### config.mk
export PLATFORM = asap7
export DESIGN_NAME = pipeline_hazard_ctrl
export DESIGN_NICKNAME = d
export VERILOG_FILES = /design/src/rtl/pipeline_pkg.sv /design/src/rtl/pipeline_hazard_ctrl_hazard_detect.sv /design/src/rtl/pipeline_hazard_ctrl.sv
export SDC_FILE = /design/constraint.sdc
export NUM_CORES = 1
export LEC_CHECK = 0
export BUFFER_PORTS_ARGS = -buffer_cell BUFx4_ASAP7_75t_R
export CAP_MARGIN = 10
export CELL_PAD_IN_SITES_DETAIL_PLACEMENT = 1
export CELL_PAD_IN_SITES_GLOBAL_PLACEMENT = 2
export CORE_MARGIN = 0.75
export CORE_UTILIZATION = 37
export CORNER = TC
export CTS_CLUSTER_SIZE = 25
export DETAILED_ROUTE_END_ITERATION = 7
export PLACE_DENSITY_LB_ADDON = 0.2
export SLEW_MARGIN = 10
export SYNTH_ARGS = -nofsm -noshare
export SYNTH_HDL_FRONTEND = slang
export SYNTH_HIERARCHICAL = 1
export SYNTH_MINIMUM_KEEP_SIZE = 0
export SYNTH_SLANG_ARGS = --single-unit
### constraint.sdc
# times in ps, capacitances in fF
create_clock -name clk -period 620 [get_ports clk]
set_clock_uncertainty 20 [all_clocks]
set_input_delay 124 -clock clk [delete_from_list [all_inputs] [get_ports clk]]
set_output_delay 124 -clock clk [all_outputs]
set_load 10 [all_outputs]
### src/rtl/pipeline_pkg.sv
// Shared types and constants for the pipeline hazard controller and datapath.
package pipeline_pkg;

    localparam int REG_ADDR_W = 3;

    // ADDI x0, x0, 0 -- loaded into IF/ID on a flush
    localparam logic [31:0] NOP_INSTR = 32'h0000_0013;

    typedef enum logic [1:0] {
        RUN      = 2'd0,
        LU_STALL = 2'd1,
        MEM_WAIT = 2'd2
    } hz_state_t;

endpackage

### src/rtl/pipeline_hazard_ctrl_hazard_detect.sv
// Load-use compare between the ID-stage sources and the EX-stage load target.
module hazard_detect #(
    parameter int REG_ADDR_W = 3
) (
    input  logic [REG_ADDR_W-1:0] id_rs1,
    input  logic [REG_ADDR_W-1:0] id_rs2,
    input  logic                  id_rs1_used,
    input  logic                  id_rs2_used,
    input  logic [REG_ADDR_W-1:0] ex_rd,
    input  logic                  ex_mem_read,
    output logic                  load_use
);

    logic rs1_hit;
    logic rs2_hit;

    assign rs1_hit  = id_rs1_used && (id_rs1 == ex_rd);
    assign rs2_hit  = id_rs2_used && (id_rs2 == ex_rd);
    // x0 is hard-wired, so a load targeting it never creates a dependency
    assign load_use = ex_mem_read && (ex_rd != '0) && (rs1_hit || rs2_hit);

endmodule

### src/rtl/pipeline_hazard_ctrl.sv
// Pipeline sequencing FSM: PC / IF/ID / ID/EX / EX/MEM enables plus perf counters.
//   state    | meaning
//   RUN      | normal flow; branch, load-use and mem wait evaluated each cycle
//   LU_STALL | holding PC and IF/ID, bubbling ID/EX for a load-use hazard
//   MEM_WAIT | data memory busy; whole pipeline frozen
module pipeline_hazard_ctrl
    import pipeline_pkg::*;
#(
    parameter int REG_ADDR_W   = pipeline_pkg::REG_ADDR_W,
    parameter int LU_STALL_CYC = 1,
    parameter int CNT_W        = 16
) (
    input  logic                  clk,
    input  logic                  rst,
    input  logic [REG_ADDR_W-1:0] id_rs1,
    input  logic [REG_ADDR_W-1:0] id_rs2,
    input  logic                  id_rs1_used,
    input  logic                  id_rs2_used,
    input  logic [REG_ADDR_W-1:0] ex_rd,
    input  logic                  ex_mem_read,
    input  logic                  ex_branch_taken,
    input  logic                  mem_busy,
    output logic                  pc_write,
    output logic                  if_id_write,
    output logic                  if_id_flush,
    output logic                  id_ex_bubble,
    output logic                  ex_mem_write,
    output logic [CNT_W-1:0]      stall_count,
    output logic [CNT_W-1:0]      flush_count
);

    localparam logic [2:0] LU_LOAD = 3'(LU_STALL_CYC - 1);

    hz_state_t  state, state_nxt;
    logic [2:0] stall_cnt, stall_cnt_nxt;
    logic       load_use;
    logic       flush_hit;

    hazard_detect #(.REG_ADDR_W(REG_ADDR_W)) u_hazard_detect (
        .id_rs1      (id_rs1),
        .id_rs2      (id_rs2),
        .id_rs1_used (id_rs1_used),
        .id_rs2_used (id_rs2_used),
        .ex_rd       (ex_rd),
        .ex_mem_read (ex_mem_read),
        .load_use    (load_use)
    );

    always_ff @(posedge clk or negedge rst) begin
        if (!rst) begin
            state       <= RUN;
            stall_cnt   <= '0;
            stall_count <= '0;
            flush_count <= '0;
        end else begin
            state     <= state_nxt;
            stall_cnt <= stall_cnt_nxt;
            if (!pc_write && (stall_count != '1))
                stall_count <= stall_count + CNT_W'(1);
            if (flush_hit && (flush_count != '1))
                flush_count <= flush_count + CNT_W'(1);
        end
    end

    always_comb begin
        state_nxt     = state;
        stall_cnt_nxt = stall_cnt;
        flush_hit     = 1'b0;
        pc_write      = 1'b1;
        if_id_write   = 1'b1;
        if_id_flush   = 1'b0;
        id_ex_bubble  = 1'b0;
        ex_mem_write  = 1'b1;

        // MEM_WAIT with mem_busy low falls through to the RUN rules
        if (mem_busy) begin
            pc_write      = 1'b0;
            if_id_write   = 1'b0;
            ex_mem_write  = 1'b0;
            stall_cnt_nxt = '0;
            state_nxt     = MEM_WAIT;
        end else if (ex_branch_taken) begin
            if_id_flush   = 1'b1;
            id_ex_bubble  = 1'b1;
            flush_hit     = 1'b1;
            stall_cnt_nxt = '0;
            state_nxt     = RUN;
        end else if (state == LU_STALL) begin
            pc_write      = 1'b0;
            if_id_write   = 1'b0;
            id_ex_bubble  = 1'b1;
            stall_cnt_nxt = (stall_cnt != '0) ? stall_cnt - 3'd1 : 3'd0;
            if (stall_cnt <= 3'd1)
                state_nxt = RUN;
        end else if (load_use) begin
            pc_write      = 1'b0;
            if_id_write   = 1'b0;
            id_ex_bubble  = 1'b1;
            stall_cnt_nxt = LU_LOAD;
            state_nxt     = (LU_STALL_CYC > 1) ? LU_STALL : RUN;
        end else begin
            state_nxt = RUN;
        end

        if (!rst) begin
            pc_write     = 1'b0;
            if_id_write  = 1'b0;
            if_id_flush  = 1'b1;
            id_ex_bubble = 1'b1;
            ex_mem_write = 1'b0;
        end
    end

endmodule

Yosys cells after proc, flatten, opt, wreduce, memory -nomap -nowiden
Index checks and enable logic that the tools add are counted.
Storage, ports and cells
  word-level logic and storage cells: 49
  register bits after elaboration: 37
Cells by class
  magnitude comparators: 1
  add/subtract/negate cells: 3
  equal/unequal tests: 6
  muxes and demuxes: 24
  reductions and logical operators: 11
Operators by type and width (number)
  $add 16x1->16 const B: 2
  $ne 16x16->1 const B: 2
  $mux 1: 15
  $mux 3: 5
  $mux 2: 4
  $eq 3x3->1: 2
  $logic_and 1x1->1: 6
  $reduce_bool 3->1: 2
  $ne 4x3->1 const B: 1
  $reduce_bool 4->1: 1
  $le 3x1->1 const B: 1
  $sub 3x1->3 const B: 1
  $eq 2x1->1 const B: 1
  $logic_not 1->1: 1
  $logic_or 1x1->1: 1

Logic depth before layout (Yosys ltp)
Gate-level depths: netlist of run 1.
  word-level depth: 11
  mapped depth: 9
  gate-level depth less buffers: 8

Hierarchy
Netlist of run 1, hierarchy kept.
By module, submodules not included
  pipeline_hazard_ctrl: times used 1, area an instance 24.553 µm², cells an instance 171
  hazard_detect: times used 1, area an instance 1.371 µm², cells an instance 10

Worst setup path after synthesis of run 1
OpenSTA, ideal clock, no wires.
  path kind: input to output
  start: in id_rs1[1]
  end: out pc_write
  buffers on the path: 2
  stages: 7
  arrival time: 323.7 ps
  path slack: 152.3 ps
  required time: 476.0 ps
  cells stage by stage: XNOR2x2 > AND4x1 > OA211x2 > INVx1 > OA211x2 > BUFx3 > BUFx2
Between the ends
  word-level cells in the longest chain between the ends: 9
RTL lines
  start: declaration: line pipeline_hazard_ctrl.sv:15  | input logic [REG_ADDR_W-1:0] id_rs1,
  $eq 3x3->1: line pipeline_hazard_ctrl_hazard_detect.sv:17  | assign rs1_hit = id_rs1_used && (id_rs1 == ex_rd);
  $logic_and 1x1->1: line pipeline_hazard_ctrl_hazard_detect.sv:17
  $logic_or 1x1->1: line pipeline_hazard_ctrl_hazard_detect.sv:20  | assign load_use = ex_mem_read && (ex_rd != '0) && (rs1_hit || rs2_hit);
  $logic_and 1x1->1: line pipeline_hazard_ctrl_hazard_detect.sv:20
  named net load_use: line pipeline_hazard_ctrl.sv:36  | logic load_use;
  $mux 1 (5 in a row)
  end: declaration: line pipeline_hazard_ctrl.sv:23  | output logic pc_write,
The timed path passes the listed nets, and every way through them passes these cells.

Final worst setup path of run 1
  start: in ex_rd[1]
  end: out pc_write
Between the ends
  word-level cells in the longest chain between the ends: 9
  elaborated cells on any way between the ends: 13
RTL lines
  start: declaration: line pipeline_hazard_ctrl.sv:19  | input logic [REG_ADDR_W-1:0] ex_rd,
  $eq 3x3->1 (on tied branches): line pipeline_hazard_ctrl_hazard_detect.sv:17, pipeline_hazard_ctrl_hazard_detect.sv:18
  $logic_and 1x1->1 (on tied branches): line pipeline_hazard_ctrl_hazard_detect.sv:17, pipeline_hazard_ctrl_hazard_detect.sv:18
  $logic_or 1x1->1: line pipeline_hazard_ctrl_hazard_detect.sv:20
  $logic_and 1x1->1 *: line pipeline_hazard_ctrl_hazard_detect.sv:20
  named net load_use: line pipeline_hazard_ctrl.sv:36
  $mux 1 *: line pipeline_hazard_ctrl.sv:95  | end else if (load_use) begin
  $mux 1 *: line pipeline_hazard_ctrl.sv:88  | end else if (state == LU_STALL) begin
  $mux 1 *: line pipeline_hazard_ctrl.sv:82  | end else if (ex_branch_taken) begin
  $mux 1 *: line pipeline_hazard_ctrl.sv:76  | if (mem_busy) begin
  $mux 1 *: line pipeline_hazard_ctrl.sv:105  | if (!rst) begin
Mark *: on every way through the listed nets, which the timed path passes. The rest lies on a longest branch.

==> run summary, run 1 <==
Status: completed
# diodes: 0
Core Footprint: 67.4 sq um
Gpl congestion: 0.542
RSZ-0062 raised after global routing: no
CTS max path bufs: 2
Input/output buffers: 52
Ports: 53
Pwr Density: 9110 nW/um^2
First drt pass iteration count: 2
Slew Viols, Final: 0
Sink Count: 32
Clock latency at the later pin of the worst-skew pair: 52 ps
Via count: 1901
Antenna Nets Post-Route: 0
Initial Util: 0.385
Cts hold-fix bufs: 0
Synth unique cells: 25
# rows: 30
Post-synthesis cell area: 25.9 sq um
Initial drt markers: 28
Slew @ Worst Pin: 89.0 ps
CTS buffer count: 5
Post-CTS sizing: 0
Root Buffer: BUFx2
Critical path class: input port to output port
Nets: 285
Slew HR: 0.722
DRC Markers: 0
Tot GR Track Use: 0.0664
Final setup TNS: 0 ps
First-pass GRT wire length: 848 um
Final core occ: 0.518
Most used routing layer: M2
Worst-path fanout max: 8
DIE AREA: 97.4 sq um
Fmax: 2.11 GHz
Crit start category: input port
Maxcap violations: 0
GR Util M2: 0.142
Fill cells: 486
Syn Inst Count: 181
M4 GRT Util: 0.0219
Final setup viols: 0
Vias in the first global route: 1925
WL per Instance: 1.54 um
Yosys warning count: 33
Post-Syn Area per Cell: 0.143 sq um
Crit end category: output port
Sequential share of the synthesized area: 0.468
Pin count of the biggest net entering global routing: 36
Htree depth: 2
Hold Vio Cnt, Final: 0
Vias per cell: 5.76
Grt total ovfl: 0
Final period utilization: 0.766
Worst-path clk slew: 33 ps
Routed Wire Length: 509 um
Worst slack, placed: 144 ps
GR M3 Demand/Resource: 0.132
Number of synthesized register bits: 32
Setup WS post-layout: 145 ps
CTS tree: done
HPWL Detailed: 407 um
Die width: 9.87 um
Postcts setup bufs: 0
Period minus WS final: 475 ps
Area growth from synthesis to layout: 34.6%
Peak supply drop: 1.88 mV
Tightest Hold Check Type: register to register
Layout cell share with drive strength beyond 1: 0.356
Worst EP arrival: 331 ps
Critical Path RT: 476 ps
Pleak: 24.7 nW
DIE HEIGHT: 9.87 um
## Yosys cell counts
| library cell | instances | area share |
|---|---|---|
| OR2x2 | 2 | 0.0067 |
| AO211x2 | 1 | 0.0090 |
| XNOR2x2 | 19 | 0.12 |
| NOR3x1 | 2 | 0.012 |
| INVx1 | 41 | 0.069 |
| AOI22x1 | 1 | 0.0056 |
| XNOR2x1 | 2 | 0.013 |
| AND3x1 | 2 | 0.0067 |
| AOI21x1 | 3 | 0.013 |
| OA211x2 | 2 | 0.0090 |
| OR4x1 | 16 | 0.063 |
| TIEHIx1 | 1 | 0.0017 |
| NOR2x1 | 6 | 0.020 |
| AO21x1 | 2 | 0.0067 |
| INVx2 | 1 | 0.0022 |
| BUFx3 | 1 | 0.0034 |
| OR5x1 | 2 | 0.0090 |
| OR3x1 | 19 | 0.064 |
| NAND2x1 | 6 | 0.020 |
| OA21x2 | 6 | 0.024 |
| OAI21x1 | 6 | 0.027 |
| DFFASRHQNx1 | 32 | 0.47 |
| AND2x2 | 5 | 0.017 |
| BUFx2 | 1 | 0.0028 |
| AND4x1 | 2 | 0.0079 |
## metal layers
layer | share of wire | routed length, um
M2 | 0.40 | 203
M3 | 0.49 | 248
M4 | 0.059 | 30
M5 | 0.051 | 26
M6 | 0 | 0
M7 | 0 | 0
## cell usage in the layout (no fill, tap or decap), types with 16 or more instances in the layout
cell type	netlist	final
BUFx4	0	52
INVx1	41	41
DFFASRHQNx1	32	32
TIEHIx1	1	32
OR3x1	19	19
XNOR2x2	19	19
OR4x1	16	16
## state kept, by name, indices dropped and copies added, names as in the netlist
name	count
flush_count	16
stall_count	16
## critical path, stage by stage
cell and delay [ps]:
BUFx4 24, XNOR2x2 29, AND4x1 30, OA211x2 28, INVx1 8, OA211x2 42
BUFx4 43
## worst paths after layout
check                                            start                           to  slack [ps]  cells past startpoint
max                                           ex_rd[1]                     pc_write         145                      7
max in group asynchronous                          rst   stall_count[1]$_DFFE_PN0P_         490                      1
max reg2reg                 flush_count[0]$_DFFE_PN0P_  flush_count[14]$_DFFE_PN0P_         292                      5
min in group asynchronous                          rst  stall_count[13]$_DFFE_PN0P_          62                      1
min reg2reg                flush_count[15]$_DFFE_PN0P_  flush_count[15]$_DFFE_PN0P_          39                      1
min                        flush_count[15]$_DFFE_PN0P_  flush_count[15]$_DFFE_PN0P_          39                      1
## per-stage QoR
stage | power (mW) | instance area (sq um) | std cells | hold WS [ps]
2_1_floorplan | 0.235 | 27.3 | 212 | 36.5
6_report | 0.318 | 34.9 | 330 | 39.2
4_1_cts | 0.319 | 34.9 | 330 | 40.6
3_5_place_dp | 0.282 | 34.2 | 322 | 41.5
5_1_grt | 0.328 | 34.9 | 330 | 42.2
3_3_place_gp | 0.280 | 34.2 | 322 | 42.2
## logic make-up (layout without fill, tap and decap cells)
| kind of cell | count (synthesis) | in the layout | synth area share |
|---|---|---|---|
| other cells | 1 | 32 | 0.00169 |
| xor+xnor | 21 | 21 | 0.131 |
| flops | 32 | 32 | 0.468 |
| buf+inv | 44 | 102 | 0.0776 |
| simple gates | 62 | 62 | 0.227 |
| compound gates | 21 | 21 | 0.0945 |
## cell type report
class / instances / area [sq um] / area share
clock buffer: 7 / 0.642 / 0.0184
clock inverter: 1 / 0.0729 / 0.00209
inverter: 42 / 1.85 / 0.0531
multi-input combinational: 104 / 11.7 / 0.336
sequential: 32 / 12.1 / 0.348
tap: 60 / 1.75 / 0.0501
tie: 32 / 1.40 / 0.0401
timing repair buffer: 52 / 5.31 / 0.152
## where the power goes
| part | switching [mW] | internal, mW |
|---|---|---|
| clock network | 0.0219 | 0.0172 |
| logic | 0.106 | 0.0669 |
| registers | 0.0228 | 0.0826 |
| total | 0.151 | 0.167 |
Note: power is estimated with default switching activity, not from simulation.
==> inputs of run 2 (changes only) <==
- ABC_AREA: unset -> 1
- CORE_UTILIZATION: 37 -> 36
- clock period: 620 -> 490 ps (I/O delays scaled with it)
==> run 2 against run 1 <==
Synthesized cell count grew 50%. Total power rose by 47%. Highest routed layer unchanged. Clock power rose by 58%. Global-route usage grew 0.35 points. Clock-buffer cell count increased by 1. Wire length is 30% higher. Largest cell class is now multi-input combinational cells.
==> run summary, run 2 <==
CTS tree: done (unchanged)
Crit start category: input port (unchanged)
Net Sw Power: 234 uW (was 151 uW)
GR M3 Demand/Resource: 0.127 (was 0.132)
Peak supply drop: 2.72 mV (was 1.88 mV)
Layout cell share with drive strength beyond 1: 0.290 (was 0.356)
Sequential share of the synthesized area: 0.349 (was 0.468)
Final cell count without fillers: 434 (was 330)
Ranking of synthesized cells by area: DFFASRHQNx1 (35%), NOR2x1 (14%), NAND2x1 (12%) (was DFFASRHQNx1 (47%), XNOR2x2 (12%), INVx1 (6.9%))
Yosys warning count: 33 (unchanged)
Most used routing layer: M2 (unchanged)
Slew Viols, Final: 0 (unchanged)
Most common cell in the netlist: NOR2x1 (was INVx1)
Worst EP arrival: 278 ps (was 331 ps)
Clock latency at the later pin of the worst-skew pair: 52 ps (about the same)
Input/output buffers: 52 (unchanged)
GR Util M2: 0.167 (was 0.142)
Area growth from synthesis to layout: 27.5% (was 34.6%)
Hold Vio Cnt, Final: 0 (unchanged)
Largest regs: flush_count x16, stall_count x16 (unchanged)
Sink Count: 32 (unchanged)
Postcts setup bufs: 0 (unchanged)
Slew HR: 0.589 (was 0.722)
Buffers & Inverters on Critical Path: 2 (was 3)
Area leader, netlist: DFFASRHQNx1 (unchanged)
Post-synth top cells: NOR2x1 (54), NAND2x1 (48), INVx1 (42) (was INVx1 (41), DFFASRHQNx1 (32), OR3x1 (19), XNOR2x2 (19), OR4x1 (16))
Period minus WS final: 396 ps
Internal: 232 uW (was 167 uW)
Pwr Density: 10500 nW/um^2 (was 9110 nW/um^2)
Grt total ovfl: 0 (unchanged)
RSZ-0062 raised after global routing: no (unchanged)
Clock power frac: 0.132 (was 0.123)
Final setup viols: 0 (unchanged)
Final setup TNS: 0 ps (unchanged)
Status: completed (unchanged)
Leading cell types in the layout, fill and taps excluded: NOR2x1 (54), BUFx4 (52), NAND2x1 (48) (was BUFx4 (52), INVx1 (41), DFFASRHQNx1 (32), TIEHIx1 (32))
HPWL Detailed: 549 um (was 407 um)
Root Buffer: BUFx2 (unchanged)
Placement Cell Area: 43.4 sq um (was 34.2 sq um)
First-pass GRT wire length: 1120 um (was 848 um)
Critical path class: input port to output port (unchanged)
Slowest stage delay, CP: 44 ps (was 43 ps)
Fmax: 2.52 GHz
Worst-path fanout max: 7 (was 8)
R2R depth: 6 (was 5)
Post-synth top flop: DFFASRHQNx1 (unchanged)
Ports: 53 (unchanged)
Tot GR Track Use: 0.0699 (was 0.0664)
CTS buffer count: 5 (unchanged)
Final period utilization: 0.808
Cts hold-fix bufs: 0 (unchanged)
Initial drt markers: 65 (was 28)
Syn Inst Count: 272 (was 181)
Crit-path leading delay family: buffers and inverters (unchanged)
# diodes: 0 (unchanged)
Number of synthesized register bits: 32 (unchanged)
Slew @ Worst Pin: 132 ps (was 89.0 ps)
Final instance area: 44.4 sq um (was 34.9 sq um)
Crit end category: output port (unchanged)
Most used cell, CP: BUFx4
Maxcap violations: 0 (unchanged)
CP startpoint: ex_rd[2] (was ex_rd[1])
Reg-to-reg critical path startpoint: flush_count[1]$_DFFE_PN0P_ (was flush_count[0]$_DFFE_PN0P_)
Post-synthesis cell area: 34.8 sq um (was 25.9 sq um)
Vias in the first global route: 2411 (was 1925)
M4 GRT Util: 0.0293 (was 0.0219)
Inst Count DP: 426 (was 322)
WL per Instance: 1.53 um (was 1.54 um)
Routed Wire Length: 662 um (was 509 um)
Hold WS: 20.7 ps (was 39.2 ps)
Antenna Nets Post-Route: 0 (unchanged)
Pleak: 33.4 nW (was 24.7 nW)
Initial Util: 0.366 (was 0.385)
# rows: 36 (was 30)
Switching Fraction: 0.501 (was 0.475)
Levels on crit path: 8 (was 7)
Die width: 11.3 um (was 9.87 um)
Critical Path RT: 372 ps (was 476 ps)
Nets: 377 (was 285)
Post-Syn Area per Cell: 0.128 sq um (was 0.143 sq um)
Critical path's slowest cell: BUFx4 (unchanged)
Htree depth: 2 (unchanged)
Pin count of the biggest net entering global routing: 29 (was 36)
Combinational power share: 0.583 (was 0.546)
Synth top area share: 0.349 (was 0.468)
Core Footprint: 95.0 sq um (was 67.4 sq um)
Commonest non-fill, non-tap cell in the layout: NOR2x1 (was BUFx4)
Overall Power: 466 uW (was 318 uW)
DRC Markers: 0 (unchanged)
Sequential power share: 0.285 (was 0.332)
Synth unique cells: 22 (was 25)
Tightest Hold Check Type: input port to asynchronous set/reset pin (was register to register)
CTS max path bufs: 2 (unchanged)
Gpl congestion: 0.544 (was 0.542)
CP Cell Sequence: BUFx4 > XOR2x1 > NOR2x1 > NAND2x1 > AOI21x1 > AND2x2 > NOR2x2 > BUFx4 (was BUFx4 > XNOR2x2 > AND4x1 > OA211x2 > INVx1 > OA211x2 > BUFx4)
Worst-path clk slew: 32 ps (was 33 ps)
Vias per cell: 5.35 (was 5.76)
Post-CTS sizing: 0 (unchanged)
DIE AREA: 128 sq um (was 97.4 sq um)
DIE HEIGHT: 11.3 um (was 9.87 um)
Via count: 2323 (was 1901)
First drt pass iteration count: 2 (unchanged)
Async SR Flop Fraction: 1.00 (unchanged)
==> run 2: kinds of logic after synthesis <==
kind of cell | share of synthesized area
AOI/OAI and AO/OA | 0.111
xor gates and xnor gates | 0.122
buffers and inverters | 0.0667
DFF | 0.349
other | 0.00126
and+or+nand+nor | 0.350
==> run 2: worst paths after layout <==
kind	slack [ps]	end
max	94	if_id_write
min	21	stall_count[3]$_DFFE_PN0P_
max reg2reg	157	flush_count[13]$_DFFE_PN0P_
min reg2reg	41	stall_count[15]$_DFFE_PN0P_
max in group asynchronous	357	flush_count[0]$_DFFE_PN0P_
min in group clk	41	stall_count[15]$_DFFE_PN0P_
==> run 2: power by group through the flow <==
stage | combinational (mW) | sequential, mW | clock, mW
after floorplan | 0.216 | 0.132 | 0
after global placement | 0.273 | 0.136 | 0
after detailed placement | 0.274 | 0.136 | 0
after CTS | 0.274 | 0.133 | 0.0637
after global routing | 0.283 | 0.136 | 0.0662
final | 0.272 | 0.133 | 0.0616
==> run 2: area by class of cell <==
| cell class | count | area, sq um |
|---|---|---|
| tie | 32 | 1.40 |
| multi-input combinational | 191 | 20.3 |
| timing repair buffer | 53 | 5.39 |
| inverter | 46 | 2.10 |
| clock buffer | 8 | 0.948 |
| fill | 670 | 50.7 |
| tap | 72 | 2.10 |
| sequential | 32 | 12.1 |
==> run 2: stage by stage <==
stage           util  setup slack [ps]
6_report       0.467              94.0
3_5_place_dp   0.457              92.5
5_1_grt        0.467              85.0
2_1_floorplan      -              82.6
3_3_place_gp   0.457              93.0
4_1_cts        0.467              92.3
==> run 2: routing by layer <==
layer  vias to the layer above  wire [um]
M1                         947          -
M2                        1264        294
M3                          89        286
M4                          23         57
M5                           0         24
M6                           0          0
M7                           -          0
==> run 2: worst reg2reg max path: stages, from the launching register on <==
cell         delay, ps
DFFASRHQNx1         74
NOR2x1              33
NAND2x1             29
NOR2x1              37
AOI21x1             73
NOR2x1              32
AOI21x1             18
==> inputs of run 3 (changes only) <==
- clock period: 490 -> 380 ps (I/O delays scaled with it)
==> run 3 against run 2 <==
Worst hold slack worse by 3.0 ps. Total power is 25% higher. Largest power group unchanged. Highest routed layer unchanged. Wire length is 0.15% higher.
==> run summary, run 3 (synthesis gave the netlist of run 2 again) <==
Root Buffer: BUFx2 (unchanged)
Final instance area: 44.4 sq um (about the same)
Vias in the first global route: 2343 (was 2411)
GR M3 Demand/Resource: 0.124 (was 0.127)
HPWL Detailed: 566 um (was 549 um)
DIE HEIGHT: 11.3 um (unchanged)
# diodes: 0 (unchanged)
CTS buffer count: 5 (unchanged)
Sink Count: 32 (unchanged)
Tot GR Track Use: 0.0687 (was 0.0699)
Grt total ovfl: 0 (unchanged)
First drt pass iteration count: 2 (unchanged)
Maxcap violations: 0 (unchanged)
Status: completed (unchanged)
Fmax: 2.82 GHz
Ports: 53 (unchanged)
DIE AREA: 128 sq um (unchanged)
Initial drt markers: 14 (was 65)
Worst EP arrival: 258 ps (was 278 ps)
Commonest non-fill, non-tap cell in the layout: NOR2x1 (unchanged)
Final period utilization: 0.932
Overall Power: 585 uW (was 466 uW)
Pwr Density: 13200 nW/um^2 (was 10500 nW/um^2)
Critical path class: input port to output port (unchanged)
Most used routing layer: M2 (unchanged)
Tightest Hold Check Type: input port to asynchronous set/reset pin (unchanged)
Worst-path fanout max: 7 (unchanged)
R2r endpoint: flush_count[13]$_DFFE_PN0P_ (unchanged)
Nets: 381 (was 377)
Setup WS post-layout: 26.0 ps (was 94.0 ps)
Slew @ Worst Pin: 114 ps (was 132 ps)
Placement Cell Area: 43.7 sq um (was 43.4 sq um)
Crit start category: input port (unchanged)
Crit end category: output port (unchanged)
Area growth from synthesis to layout: 27.6% (was 27.5%)
Routed Wire Length: 663 um (was 662 um)
M4 GRT Util: 0.0286 (was 0.0293)
Pleak: 33.5 nW (was 33.4 nW)
Hold Vio Cnt, Final: 0 (unchanged)
Core Footprint: 95.0 sq um (unchanged)
R2R depth: 6 (unchanged)
Htree depth: 2 (unchanged)
Final core occ: 0.467 (about the same)
WL per Instance: 1.52 um (was 1.53 um)
Worst slack, placed: 16.4 ps (was 92.5 ps)
Pin count of the biggest net entering global routing: 19 (was 29)
GR Util M2: 0.165 (was 0.167)
Clock latency at the later pin of the worst-skew pair: 52 ps (about the same)
Worst-path clk slew: 31 ps (was 32 ps)
RSZ-0062 raised after global routing: no (unchanged)
Input/output buffers: 52 (unchanged)
Gpl congestion: 0.543 (was 0.544)
Post-CTS sizing: 0 (unchanged)
Die width: 11.3 um (unchanged)
Vias per cell: 5.35 (about the same)
Slew HR: 0.643 (was 0.589)
Antenna Nets Post-Route: 0 (unchanged)
Worst R2R Setup Slack: 63 ps (was 157 ps)
DRC Markers: 0 (unchanged)
# rows: 36 (unchanged)
Period minus WS final: 354 ps
Slew Viols, Final: 0 (unchanged)
Largest regs: flush_count x16, stall_count x16 (unchanged)
Reg-to-reg critical path startpoint: flush_count[8]$_DFFE_PN0P_ (was flush_count[1]$_DFFE_PN0P_)
Via count: 2338 (was 2323)
CTS tree: done (unchanged)
First-pass GRT wire length: 1100 um (was 1120 um)
Initial Util: 0.366 (unchanged)
Leading cell types in the layout, fill and taps excluded: NOR2x1 (54), BUFx4 (52), NAND2x1 (48) (unchanged)
Layout cell share with drive strength beyond 1: 0.296 (was 0.290)
Final setup viols: 0 (unchanged)
CTS max path bufs: 2 (unchanged)
Final setup TNS: 0 ps (unchanged)
Critical Path RT: 284 ps (was 372 ps)
Peak supply drop: 3.09 mV (was 2.72 mV)
[run 3: cell types whose count changed in the layout (fill, tap and decap cells not counted), sizes merged]
cell  delta
BUF      +3
[run 3: routing by layer]
layer / share of wire / routed length, um / vias to the layer above
M7: 0 / 0 / -
M6: 0 / 0 / 0
M5: 0.027 / 18 / 0
M4: 0.072 / 48 / 26
M3: 0.43 / 288 / 90
M2: 0.46 / 308 / 1268
M1: - / - / 954
[run 3: per-stage QoR]
| step | hold WS (ps) | cells |
|---|---|---|
| floorplan | 34.8 | 303 |
| global placement | 42.2 | 429 |
| detailed placement | 42.8 | 429 |
| CTS | 1.84 | 436 |
| global route | 15.7 | 437 |
| finish | 17.8 | 437 |
[run 3: layout make-up]
cell class	count	area [sq um]
Sequential cell	32	12.1
Timing Repair Buffer	57	5.73
Clock buffer	7	0.642
Fill cell	683	50.6
Multi-Input combinational cell	191	20.3
Tap cell	72	2.10
Tie cell	32	1.40
Inverter	46	2.10
[run 3: critical path, cell delays in order]
cell	delay [ps]
BUFx4	26
XOR2x1	26
NOR2x1	14
NAND2x1	11
AOI21x1	14
AND2x2	24
NOR2x2	19
BUFx4	45
[run 3: worst max-delay path by stage]
stage                    startpoint                     endpoint  slack, ps
CTS                        ex_rd[0]                  if_id_write         25
global placement           ex_rd[1]  stall_count[12]$_DFFE_PN0P_         22
global route               ex_rd[1]                  if_id_write         19
floorplan           ex_branch_taken                 id_ex_bubble         17
detailed placement         ex_rd[1]  stall_count[12]$_DFFE_PN0P_         16
finish                     ex_rd[0]                  if_id_write         26
[run 3: timing repair]
| item | 4_1_cts | 5_1_grt |
|---|---|---|
| hold buffers | 0 | 1 |
| setup buffers | 0 | 0 |
| endpoints found under the hold margin | 0 | 2 |
[run 3: where the power goes]
part	internal, mW	leakage, nW	switching [mW]
sequential	0.133	5.73	0.0384
clock	0.0270	0.716	0.0343
combinational	0.123	27.0	0.229
total	0.283	33.5	0.302
